==> src/rtl/cpu_types_pkg.sv <==
// Shared CPU types: register index and hazard controller state.
package cpu_types_pkg;

    typedef logic [4:0] regbits_t;

    typedef enum logic [1:0] {
        RUN,
        DWAIT,
        HALT
    } hazard_state_t;

    // Load in EX whose destination is read by the instruction in decode.
    function automatic logic is_load_use(input logic     ex_dren,
                                         input regbits_t ex_rt,
                                         input regbits_t id_rs,
                                         input regbits_t id_rt,
                                         input logic     id_uses_rt);
        return ex_dren && (ex_rt != '0) &&
               ((ex_rt == id_rs) || (id_uses_rt && (ex_rt == id_rt)));
    endfunction

endpackage

==> src/rtl/hazard_unit_perf_cnt.sv <==
// Saturating performance counter bank for the hazard controller.
module hazard_perf_cnt #(
    parameter int unsigned CNT_W = 32
) (
    input  logic             CLK,
    input  logic             nRST,
    input  logic             stall_inc,
    input  logic             flush_inc,
    input  logic             bubble_inc,
    output logic [CNT_W-1:0] stall_cycles,
    output logic [CNT_W-1:0] flush_events,
    output logic [CNT_W-1:0] bubble_cycles
);

    always_ff @(posedge CLK or negedge nRST) begin
        if (!nRST) begin
            stall_cycles  <= '0;
            flush_events  <= '0;
            bubble_cycles <= '0;
        end else begin
            if (stall_inc && (stall_cycles != '1))
                stall_cycles <= stall_cycles + 1'b1;
            if (flush_inc && (flush_events != '1))
                flush_events <= flush_events + 1'b1;
            if (bubble_inc && (bubble_cycles != '1))
                bubble_cycles <= bubble_cycles + 1'b1;
        end
    end

endmodule

==> src/rtl/hazard_unit.sv <==
// Pipeline hazard controller: stage enables/flushes, PC control, memory gating, sticky halt.
// Optional performance counters under `HAZARD_PERF_CNT_EN.
module hazard_unit
    import cpu_types_pkg::*;
#(
    parameter int unsigned CNT_W = 32
) (
    input  logic             CLK,
    input  logic             nRST,
    input  logic             ihit,
    input  logic             dhit,
    input  regbits_t         id_rs,
    input  regbits_t         id_rt,
    input  logic             id_uses_rt,
    input  logic             ex_dren,
    input  regbits_t         ex_rt,
    input  logic             mem_dren,
    input  logic             mem_dwen,
    input  logic             mem_br_taken,
    input  logic             wb_halt,
    output logic             pc_en,
    output logic             pc_sel_br,
    output logic             ifid_en,
    output logic             idex_en,
    output logic             exmem_en,
    output logic             memwb_en,
    output logic             ifid_flush,
    output logic             idex_flush,
    output logic             exmem_flush,
    output logic             imem_ren,
    output logic             dmem_ren,
    output logic             dmem_wen,
`ifdef HAZARD_PERF_CNT_EN
    output logic [CNT_W-1:0] stall_cycles,
    output logic [CNT_W-1:0] flush_events,
    output logic [CNT_W-1:0] bubble_cycles,
`endif
    output logic             halt
);

    hazard_state_t state, state_nxt;
    logic mem_req, load_use, active;
    logic stall_ev, flush_ev, bubble_ev;

    always_comb begin
        mem_req     = mem_dren | mem_dwen;
        load_use    = is_load_use(ex_dren, ex_rt, id_rs, id_rt, id_uses_rt);
        active      = (state != HALT);
        state_nxt   = state;
        pc_en       = 1'b0;
        pc_sel_br   = 1'b0;
        ifid_en     = 1'b0;
        idex_en     = 1'b0;
        exmem_en    = 1'b0;
        memwb_en    = 1'b0;
        ifid_flush  = 1'b0;
        idex_flush  = 1'b0;
        exmem_flush = 1'b0;
        stall_ev    = 1'b0;
        flush_ev    = 1'b0;
        bubble_ev   = 1'b0;

        if (active) begin
            if (wb_halt) begin
                state_nxt = HALT;
            end else if (((state == DWAIT) || mem_req) && !dhit) begin
                state_nxt = DWAIT;
                stall_ev  = 1'b1;
            end else begin
                state_nxt = RUN;
                idex_en   = 1'b1;
                exmem_en  = 1'b1;
                memwb_en  = 1'b1;
                if (mem_br_taken) begin
                    flush_ev    = 1'b1;
                    pc_en       = 1'b1;
                    pc_sel_br   = 1'b1;
                    ifid_en     = 1'b1;
                    ifid_flush  = 1'b1;
                    idex_flush  = 1'b1;
                    exmem_flush = 1'b1;
                end else if (load_use) begin
                    // IF/ID and PC hold; ID/EX loads a bubble behind the load.
                    bubble_ev  = 1'b1;
                    idex_flush = 1'b1;
                end else if (!ihit) begin
                    bubble_ev  = 1'b1;
                    ifid_en    = 1'b1;
                    ifid_flush = 1'b1;
                end else begin
                    pc_en   = 1'b1;
                    ifid_en = 1'b1;
                end
            end
        end
    end

    // The data access owns the shared memory port while it is pending.
    assign imem_ren = active & ~mem_req;
    assign dmem_ren = active & mem_dren;
    assign dmem_wen = active & mem_dwen;

    always_ff @(posedge CLK or negedge nRST) begin
        if (!nRST) begin
            state <= RUN;
            halt  <= 1'b0;
        end else begin
            state <= state_nxt;
            halt  <= (state_nxt == HALT);
        end
    end

`ifdef HAZARD_PERF_CNT_EN
    hazard_perf_cnt #(.CNT_W(CNT_W)) u_perf_cnt (
        .CLK           (CLK),
        .nRST          (nRST),
        .stall_inc     (stall_ev),
        .flush_inc     (flush_ev),
        .bubble_inc    (bubble_ev),
        .stall_cycles  (stall_cycles),
        .flush_events  (flush_events),
        .bubble_cycles (bubble_cycles)
    );
`else
    // CNT_W only sizes the counter bank; keep it referenced in the plain build.
    if (CNT_W == 0) begin : g_cnt_w_unused
    end
    logic unused_ev;
    assign unused_ev = stall_ev ^ flush_ev ^ bubble_ev;
`endif

endmodule

==> config.mk <==
export PLATFORM = asap7
export DESIGN_NAME = hazard_unit
export DESIGN_NICKNAME = d
export VERILOG_FILES = /design/src/rtl/cpu_types_pkg.sv /design/src/rtl/hazard_unit_perf_cnt.sv /design/src/rtl/hazard_unit.sv
export SDC_FILE = /design/constraint.sdc
export NUM_CORES = 1
export LEC_CHECK = 0
export ABC_AREA = 1
export BUFFER_PORTS_ARGS = -buffer_cell BUFx2_ASAP7_75t_R
export CORE_AREA = 0.5 0.5 4.6 4.8
export CORNER = BC
export DETAILED_ROUTE_END_ITERATION = 10
export DIE_AREA = 0 0 5.1 5.3
export PLACE_DENSITY = 0.8
export SYNTH_ARGS = -nofsm -noshare
export SYNTH_HDL_FRONTEND = slang
export SYNTH_SLANG_ARGS = --single-unit
==> constraint.sdc <==
# times in ps, capacitances in fF
create_clock -name CLK -period 190 [get_ports CLK]
set_clock_uncertainty 15 [all_clocks]
set_input_delay 19 -clock CLK [delete_from_list [all_inputs] [get_ports CLK]]
set_output_delay 19 -clock CLK [all_outputs]
set_load 0.5 [all_outputs]
# --- Word level (Yosys, flattened, before mapping) ---
# Cells that the tools add are included.
word_totals:
  ff_bits: 3
  word_cells: 52
  out_inout_bits: 13
  in_bits: 25
classes:
  n_eq_ne: 5
  mux: 32
  bitwise: 5
  reduce_logical: 8
ops:
  columns: ["op", "count"]
  rows:
  - ["1-bit 2-to-1 mux", 30]
  - ["5-bit == test", 2]
  - ["5-bit nonzero test", 1]
  - ["1-bit logical AND", 4]
  - ["2-bit 2-to-1 mux", 2]
  - ["1-bit bitwise AND", 3]
  - ["2-bit by 1-bit == test with 1-bit output, second input constant", 1]
  - ["2-bit == test, second input constant", 1]
  - ["1-bit logical OR", 2]
  - ["2-bit inequality test, second input constant", 1]
  - ["1-bit logical NOT", 1]
  - ["1-bit NOT", 1]
  - ["1-bit bitwise OR", 1]

# --- Longest topological paths before layout ---
# Gate-level depths: netlist of run 1.
logic_depth:
  ltp_word: 9
  ltp_mapped: 7
  mapped_depth_nobuf: 7

# --- Least setup slack after synthesis of run 1 ---
# OpenSTA, ideal clock, no wires.
synth_timing:
  kind: "flip-flop to output port"
  startpoint: "reg state[1]"
  endpoint: "out ifid_flush"
  required_time_ps: 156.0
  t_arrival_ps: 133.2
  stages_incl_launch_ff: 8
  setup_slack_ps: 22.8
  path_buffers: 0
  path_cell_list: "DFFASRHQNx1 INVx4 OR2x2 AO21x2 NAND2x2 INVx2 NAND2x2 AOI21x1"
synth_between:
  elab_chain_cells: 6
  elab_cells_between_ends: 7
  classes_between: "eq/ne: 2; mux: 3; reduce/logical: 2"
synth_rtl:
  columns: ["element", "line_no", "rtl"]
  rows:
  - ["start: declaration", "hazard_unit.sv:41", "hazard_state_t state, state_nxt;"]
  - ["start signal: assignment", "hazard_unit.sv:108", "state <= state_nxt;"]
  - ["2-bit by 1-bit == test with 1-bit output", "hazard_unit.sv:66", "end else if (((state == DWAIT) || mem_req) && !dhit) begin"]
  - ["1-bit logical OR", "hazard_unit.sv:66", null]
  - ["1-bit logical AND", "hazard_unit.sv:66", null]
  - ["1-bit 2-to-1 mux", "hazard_unit.sv:66", null]
  - ["1-bit 2-to-1 mux", "hazard_unit.sv:64", "if (wb_halt) begin"]
  - ["1-bit 2-to-1 mux *", "hazard_unit.sv:63", "if (active) begin"]
  - ["end: declaration", "hazard_unit.sv:27", "output logic ifid_flush,"]
# Mark *: on every way between the ends. The rest lies on a longest branch, timed or not.

# --- Final worst setup path of run 1 ---
layout_timing:
  startpoint: "reg state[1]"
  endpoint: "out pc_en"
layout_between:
  elab_chain_cells: 6
  elab_cells_between_ends: 7
  classes_between: "eq/ne: 2; mux: 3; reduce/logical: 2"
layout_rtl:
  columns: ["element", "line_no", "rtl"]
  rows:
  - ["2-bit by 1-bit == test with 1-bit output", "hazard_unit.sv:66", null]
  - ["1-bit logical OR", "hazard_unit.sv:66", null]
  - ["1-bit logical AND", "hazard_unit.sv:66", null]
  - ["1-bit 2-to-1 mux", "hazard_unit.sv:66", null]
  - ["1-bit 2-to-1 mux", "hazard_unit.sv:64", null]
  - ["1-bit 2-to-1 mux *", "hazard_unit.sv:63", null]
  - ["end: declaration", "hazard_unit.sv:21", "output logic pc_en,"]
# Marks and branches as above.

==> out/results.ini, run 1 <==
[cts]
cts_buffer_depth=2
cts_made_buffers=3
cts.sinks=2
clk_pin_slew_ps=5
htreeDepth=1
clk_latency_ps=24
cts_root_buffer=BUFx2
cts_tree=done

[setup_path]
critPathTopFamily=flip-flops
path_max_fanout=4
endpoint_kind=output port
slowest_stage=DFFASRHQNx1
cpPeakStageDelay_ps=45
worst-path-buf-inv=3
start_kind=flip-flop
r2r_slack_ps=39
arrival_ps=171
cp.required_ps=156
path_cells=INVx4, OR2x2, AO21x2, NAND2x2, NOR2x2, INVx3, AOI21x1, BUFx3
worstSetupPathType=flip-flop to output port

[placement]
gp_congestion=0.4810
placement.io_buffers=37
dpl_cell_area_sq_um=9.448
dp_hpwl_um=107.3
dp_slack_ps=4.922

[yosys]
ys_seq_elements=2
avgSynthCellArea_sq_um=0.1186
ys_seq_area_frac=0.1253
yosys_warnings=1
syn_inst=51
synth.distinct_cells=22
netlist_area_sq_um=6.051

[global_routing]
grt_overflow_total=0
grtUsageTotal=0.05941
grt_pass1_vias=586
grt_max_degree=5
grt_first_pass_wirelength_um=193

[timing]
setup_viol=9
rsz0062_at_grt=yes
period_share=1.081
slew_violations=0
tns_ps=-99.77
timing.hold.ws_ps=6.561
slew_headroom=0.9159
setup_ws_ps=-15.41
fmax_mhz=4868
min_period_ps=205.4
hold_viol_final=0
tightest_slew_ps=26.90

[detailed_routing]
drt-wirelength-per-cell_um=0.9134
ant_nets=0
drt_wl_total_um=116
via_per_inst=4.291
drc=0
drt_iter0_drc=1
vias=545
drt_first_pass_iters=2

[power_and_ir_drop]
p_int_uw=57.89
power_leakage_nw=7.415
power.share.clock=0.354
vdd_drop_max_mv=1.342
p_per_area_nw_per_um2=7871
p_sw_frac=0.2964
switchingPower_uw=24.39
pwr-share-seq=0.136
pwr-share-comb=0.510

[floorplan]
dieWidth_um=5.100
die_area_sq_um=27.03
start_util=0.3689
dieHeight_um=5.300
core.rowCount=15
core_sq_um=16.40
io_pins=38

[layout]
finalNetCount=124
reg_top3=state x2
drive_above_1_share=0.7526
top_register=state
final_area_sq_um=10.45
largest_reg_flops=2
num_antenna_cells=0
register_area_sq_um=0.7582
multi_input_area_sq_um=4.680
nFillCells=103
syn2layout_area_growth_pct=72.76

[worst_hold_path]
hp-class=input pin to async pin

[outcome]
violations=negative setup slack
outcome=finished, violations left

[job]
cap_violations=0

tightest hold or removal path, delay by kind of cell:
kind | cells | cell delay [ps]
buffers and inverters | 4 | 46
metal layers:
metal,up-vias,wire length [um],global-route usage
M2,246,31,0.08738
M5,0,3,0.02662
M4,11,22,0.04779
M3,45,59,0.1273
M1,243,-,-
M7,-,0,0
M6,0,0,0
cells in the final DEF, fill, tap and decap left out, drive strengths merged, types with 2 or more instances in the layout:
cell type,instances
NAND2,8
TIEHI,2
OA21,2
INV,6
NOR2,5
AOI21,3
OR2,2
DFFASRHQN,2
BUF,48
AND2,4
XNOR2,10
timing repair:
| action | 4_1_cts | 5_1_grt |
|---|---|---|
| setup buffers | 3 | 2 |
| pin swaps | 6 | 4 |
| resized for setup | 8 | 1 |
| gates cloned | 0 | 0 |
| endpoints found under the setup margin | 8 | 9 |
| hold endpoints to repair | 2 | 0 |
| hold buffers | 3 | 0 |
synthesized netlist by cell type:
cell,number,share of area
NAND2x1,6,0.087
OR2x2,2,0.029
NAND2x2,2,0.048
OAI21x1,1,0.019
OA21x2,2,0.034
INVx2,1,0.0096
AOI21x1,3,0.058
DFFASRHQNx1,2,0.13
INVx3,1,0.012
INVx1,3,0.022
NOR3x1,1,0.027
AO21x2,1,0.017
INVx4,1,0.014
AND2x2,3,0.043
BUFx2,3,0.036
OR3x1,1,0.014
TIEHIx1,1,0.0072
NOR2x2,1,0.024
AND2x4,1,0.024
XNOR2x2,10,0.27
NOR2x1,4,0.058
NAND3x1,1,0.027
cell type report:
class | count | area share
multi-input cells | 39 | 0.4477
clock buffers | 3 | 0.02092
flip-flops and latches | 2 | 0.07252
tie cells | 2 | 0.008368
repair buffers | 45 | 0.3333
well taps | 30 | 0.08368
inverters | 6 | 0.03347
final timing paths:
kind,from,end,cells after the start
max in group asynchronous,nRST,state[0],4
worst max register to register,state[1],state[0],6
worst max-delay path,state[1],pc_en,8
worst min register to register,state[0],state[1],3
min in group CLK,wb_halt,state[1],4
worst min-delay path,nRST,state[1],4
metrics by stage:
stage          std cells  power (mW)  utilization
6_report             127     0.08228       0.6373
5_1_grt              127     0.08621       0.6373
4_1_cts              125     0.08195       0.6258
3_5_place_dp         116     0.05066       0.5760
3_3_place_gp         116     0.05031       0.5760
2_1_floorplan         52     0.03568            -
cells by family after synthesis:
kind of cell,count (synthesis),share of synthesized area
DFF,2,0.1253
other,1,0.007229
AOI/OAI and AO/OA,7,0.1277
xor gates and xnor gates,10,0.2651
buffers and inverters,9,0.09398
and+or+nand+nor,22,0.3807
power groups by stage:
stage	logic, mW	registers, mW	clock network [mW]
2_1_floorplan	0.0244	0.0113	0
3_3_place_gp	0.0390	0.0113	0
3_5_place_dp	0.0393	0.0113	0
4_1_cts	0.0414	0.0112	0.0294
5_1_grt	0.0435	0.0112	0.0315
6_report	0.0420	0.0112	0.0291
No activity file was read; power rests on OpenSTA's default activity.
==> inputs of run 2 (changes only) <==
Settings changed: CORE_AREA 0.5 0.5 4.6 4.8 to unset, CORE_MARGIN set to 0.5, CORE_UTILIZATION set to 36, DIE_AREA 0 0 5.1 5.3 to unset, PLACE_DENSITY 0.8 to 0.81, RECOVER_POWER set to 50.
Clock period 190 ps to 180 ps, I/O delays scaled along.
==> run 2 against run 1 <==
Effect of this change:
- the flow still finishes with violations (negative setup slack)
- register-to-register slack gained 2 ps
- final area unchanged
- critical endpoint unchanged
- count of clock-buffer cells in the layout unchanged
- final cell count unchanged
- largest cell class unchanged
==> out/results.ini, run 2 (synthesized netlist as in run 1, its figures left out) <==
[outcome]
outcome=finished, violations left
violations=negative setup slack

[setup_path]
path_cells=INVx4, OR2x2, AO21x2, NAND2x2, NOR2x2, NOR2x1, AOI21x1, BUFx3
rr_worst_depth=5  ; -1
critPathTopFamily=simple AND/OR/NAND/NOR gates
cpPeakStageDelay_ps=46  ; about the same
r2r_slack_ps=41  ; +2 ps
path_max_fanout=4  ; unchanged
endpoint_kind=output port
arrival_ps=172  ; about the same
cp.required_ps=147  ; -9 ps
timing.rr.end=state[0]
timing.rr.start=state[1]
start_kind=flip-flop
worstSetupPathType=flip-flop to output port
worst-path-buf-inv=2  ; -1
slowest_stage=DFFASRHQNx1

[detailed_routing]
ant_nets=0  ; unchanged
drt-wirelength-per-cell_um=0.8898  ; -2.6%
drt_wl_total_um=113  ; -2.6%
via_per_inst=4.315  ; +0.55%
drc=0  ; unchanged
drt_iter0_drc=1  ; unchanged
drt_first_pass_iters=2  ; unchanged
vias=548  ; +0.55%

[timing]
hold_viol_final=0  ; unchanged
tns_ps=-187.7  ; -87.88 ps
slew_headroom=0.9158  ; about the same
fmax_mhz=4876
rsz0062_at_grt=yes
tightest_slew_ps=26.96  ; +0.05280 ps
setup_ws_ps=-25.10  ; -9.690 ps
slew_violations=0  ; unchanged
min_period_ps=205.1
setup_viol=9  ; unchanged
period_share=1.139

[layout]
finalNetCount=124  ; unchanged
syn2layout_area_growth_pct=72.76  ; unchanged
final_common_cell=BUFx2
post-route-util=0.6373  ; unchanged
num_antenna_cells=0  ; unchanged
nFillCells=100  ; -2.9%
reg_top3=state x2
drive_above_1_share=0.7526  ; unchanged
top_register=state
largest_reg_flops=2  ; unchanged
final_cell_mix=BUFx2 (34), BUFx3 (14), XNOR2x2 (10)

[global_routing]
grtUsageTotal=0.06686  ; +0.007446
grt_max_degree=5  ; unchanged
grt_overflow_total=0  ; unchanged
grt_first_pass_wirelength_um=207  ; +7.3%
grt_pass1_vias=572  ; -2.4%

[power_and_ir_drop]
vdd_drop_max_mv=1.378  ; +2.7%
power_leakage_nw=7.465  ; +0.67%
p_per_area_nw_per_um2=8232  ; +4.6%

[floorplan]
core.rowCount=15  ; unchanged
io_pins=38  ; unchanged
die_area_sq_um=26.00  ; -3.8%
start_util=0.3689  ; unchanged
dieWidth_um=5.099  ; about the same
dieHeight_um=5.099  ; -3.8%
core_sq_um=16.40  ; unchanged

[cts]
clk_pin_slew_ps=5  ; about the same
clk_latency_ps=24  ; about the same
cts_buffer_depth=2  ; unchanged
cts_root_buffer=BUFx2
cts_setup_buffers=0  ; -3
cts_tree=done
htreeDepth=1  ; unchanged
cts.sinks=2  ; unchanged
cts_made_buffers=3  ; unchanged

[placement]
dp_slack_ps=-0.9917  ; -5.914 ps
gp_congestion=0.4945  ; +2.8%
placement.io_buffers=37  ; unchanged
dp_hpwl_um=109.4  ; +2.0%

[worst_hold_path]
hp-class=input pin to async pin

[job]
cap_violations=0  ; unchanged

## run 2: layout make-up
type,count,area (sq um),area share
multi-input cells,39,4.680,0.4477
repair buffers,45,3.485,0.3333
well taps,30,0.8748,0.08368
flip-flops and latches,2,0.7582,0.07252
inverters,6,0.3499,0.03347
clock buffers,3,0.2187,0.02092
tie cells,2,0.08748,0.008368
## run 2: metrics by stage
stage	total power, mW	hold slack, ps	area, sq um	instances
detailed placement	0.05443	-3.628	9.885	121
global placement	0.05390	-3.626	9.885	121
floorplan	0.03766	-13.90	6.094	52
CTS	0.08678	4.739	10.45	127
global route	0.08971	5.735	10.45	127
finish	0.08605	5.265	10.45	127
## run 2: power breakdown
part | switching [mW] | internal (mW) | total [mW]
clock network | 0.00896 | 0.0217 | 0.0307
registers | 0 | 0.0118 | 0.0118
logic | 0.0166 | 0.0269 | 0.0435
total | 0.0256 | 0.0604 | 0.0861
## run 2: timing repair
item,in CTS,in global routing
hold buffers,3,0
pin swaps,5,2
endpoints found under the hold margin,2,0
gates resized for setup,9,0
setup endpoints to repair,9,9
## run 2: worst reg2reg max path: cells and delay by family, from the launching register on
kind,cells,stage delay (ps)
and+or+nand+nor,2,23
DFF,1,46
AOI/OAI and AO/OA,1,20
buffers and inverters,2,22
## run 2: worst max path at each step
stage                        start  slack, ps  depth (start not counted)    endpoint
after detailed placement  state[1]         -1                          8  ifid_flush
after global placement    state[1]          1                          8       pc_en
after global routing      state[1]        -32                          8       pc_en
final                     state[1]        -25                          8       pc_en
after CTS                 state[1]        -27                          8  ifid_flush
after floorplan           state[1]         14                          7  ifid_flush
## run 2: metal layers
metal  share of wire  GRT usage  wire (um)  vias to the layer above
M1                 -          -          -                      243
M2              0.32     0.1260         36                      253
M3              0.48     0.1315         54                       44
M4              0.18    0.04587         20                        8
M5             0.018    0.02281          2                        0
M6                 0          0          0                        0
M7                 0          0          0                        -
==> inputs of run 3 (changes only) <==
Settings changed: REMOVE_ABC_BUFFERS set to 1.
==> run 3 against run 2 <==
Effect of this change:
- the flow still finishes with violations (negative setup slack)
- sequential power barely moved
- highest routed layer unchanged
- die area unchanged
- maximum frequency shrank 0.23%
- critical path depth unchanged
- first-iteration DRC count down 100%
- critical path type unchanged
- setup slack got worse by 0.48 ps
- sequential share of layout area stayed put
- utilization is the same
- register-to-register slack barely moved
- final area is the same
- largest cell class unchanged
- combinational power barely moved
- clock power barely moved
==> out/results.ini, run 3 (synthesized netlist as in run 1, its figures left out) <==
[power_and_ir_drop]
vdd_drop_max_mv=1.485  ; +7.8%
power_leakage_nw=7.478  ; +0.18%
p_per_area_nw_per_um2=8255  ; +0.28%

[placement]
placement.io_buffers=37  ; unchanged
dp_slack_ps=-0.8701  ; +0.1217 ps
gp_congestion=0.4984  ; +0.79%
dp_hpwl_um=110.3  ; +0.82%
dpl_cell_area_sq_um=9.885  ; unchanged

[cts]
clk_latency_ps=24  ; about the same
cts_tree=done
cts_buffer_depth=2  ; unchanged
cts_made_buffers=3  ; unchanged
cts_root_buffer=BUFx2
cts.sinks=2  ; unchanged
cts_setup_buffers=0  ; unchanged
htreeDepth=1  ; unchanged
clk_pin_slew_ps=6  ; about the same

[floorplan]
die_area_sq_um=26.00  ; unchanged
core.rowCount=15  ; unchanged
core_sq_um=16.40  ; unchanged
start_util=0.3689  ; unchanged
dieHeight_um=5.099  ; unchanged
io_pins=38  ; unchanged
dieWidth_um=5.099  ; unchanged

[setup_path]
endpoint_kind=output port
arrival_ps=173  ; about the same
cp.required_ps=147  ; about the same
worstSetupPathType=flip-flop to output port
timing.rr.start=state[1]
start_kind=flip-flop
cp-startpoint=state[1]
path_max_fanout=4  ; unchanged

[outcome]
violations=negative setup slack
outcome=finished, violations left

[timing]
setup_ws_ps=-25.58  ; -0.4803 ps
slew_violations=0  ; unchanged
hold_viol_final=0  ; unchanged
min_period_ps=205.6  ; +0.4803 ps
tightest_slew_ps=27.62  ; +0.6623 ps
period_share=1.142  ; +0.002668
fmax_mhz=4864  ; -0.23%
tns_ps=-193.1  ; -5.447 ps
slew_headroom=0.9137  ; -0.002070
rsz0062_at_grt=yes
setup_viol=9  ; unchanged

[global_routing]
grt_pass1_vias=590  ; +3.1%
grtUsageTotal=0.06557  ; -0.001292
grt_max_degree=5  ; unchanged
grt_overflow_total=0  ; unchanged
grt_first_pass_wirelength_um=200  ; -3.4%

[detailed_routing]
drt-wirelength-per-cell_um=0.9213  ; +3.5%
drt_first_pass_iters=1  ; -1
drt_iter0_drc=0  ; -1
via_per_inst=4.315  ; unchanged
drt_wl_total_um=117  ; +3.5%
ant_nets=0  ; unchanged
vias=548  ; unchanged
drc=0  ; unchanged

[layout]
final_common_cell=BUFx2
final_cell_mix=BUFx2 (34), BUFx3 (14), XNOR2x2 (10)
largest_reg_flops=2  ; unchanged
top_register=state
reg_top3=state x2
final_area_sq_um=10.45  ; unchanged
num_antenna_cells=0  ; unchanged
drive_above_1_share=0.7526  ; unchanged
finalNetCount=124  ; unchanged
syn2layout_area_growth_pct=72.76  ; unchanged

[worst_hold_path]
hp-class=input pin to async pin

[job]
cap_violations=0  ; unchanged

## run 3: power by group
part	switching, mW	leakage (nW)	total [mW]	internal [mW]
Clock	0.00918	0.130	0.0309	0.0218
Sequential	0	0.230	0.0118	0.0118
Combinational	0.0166	7.12	0.0436	0.0270
## run 3: area by class of cell
type | count | area (sq um)
sequential | 2 | 0.7582
inverter | 6 | 0.3499
fill | 101 | 5.949
timing repair buffer | 45 | 3.485
tie | 2 | 0.08748
tap | 30 | 0.8748
clock buffer | 3 | 0.2187
multi-input combinational | 39 | 4.680
## run 3: path summary, 6_finish.rpt
check	cells past startpoint	endpoint	slack (ps)
max	8	ifid_flush	-26
min	4	state[0]	5
max reg2reg	5	state[0]	42
min reg2reg	3	state[1]	53
max in group asynchronous	4	state[1]	133
min in group CLK	4	state[1]	6
## run 3: per-stage QoR
stage               utilization  power [mW]  hold slack, ps  std cells
finish                   0.6373     0.08630           5.401        127
global route             0.6373     0.08983           5.044        127
CTS                      0.6373     0.08697           5.186        127
detailed placement       0.6027     0.05428          -3.584        121
global placement         0.6027     0.05391          -3.774        121
floorplan                     -     0.03766          -13.90         49
## run 3: timing repair
| item | CTS | global route |
|---|---|---|
| endpoints found under the hold margin | 2 | 0 |
| hold buffers | 3 | 0 |
| gates resized for setup | 9 | 0 |
| pin swaps | 0 | 3 |
| cloned | 0 | 0 |
| endpoints found under the setup margin | 9 | 9 |
## run 3: per-layer routing
layer	part of all wire	GRT usage	routed length, um	vias up
M1	-	-	-	243
M2	0.28	0.1012	33	252
M3	0.53	0.1580	62	42
M4	0.15	0.02936	17	11
M5	0.026	0.02471	3	0
M6	0	0	0	0
M7	0	0	0	-
## run 3: critical path, cell delays in order (launching register included)
cell and delay, ps:
DFFASRHQNx1 45, INVx4 7, OR2x2 16, AO21x2 20, NAND2x2 15, NOR2x2 13, INVx3 10, AOI21x1 8
BUFx3 13
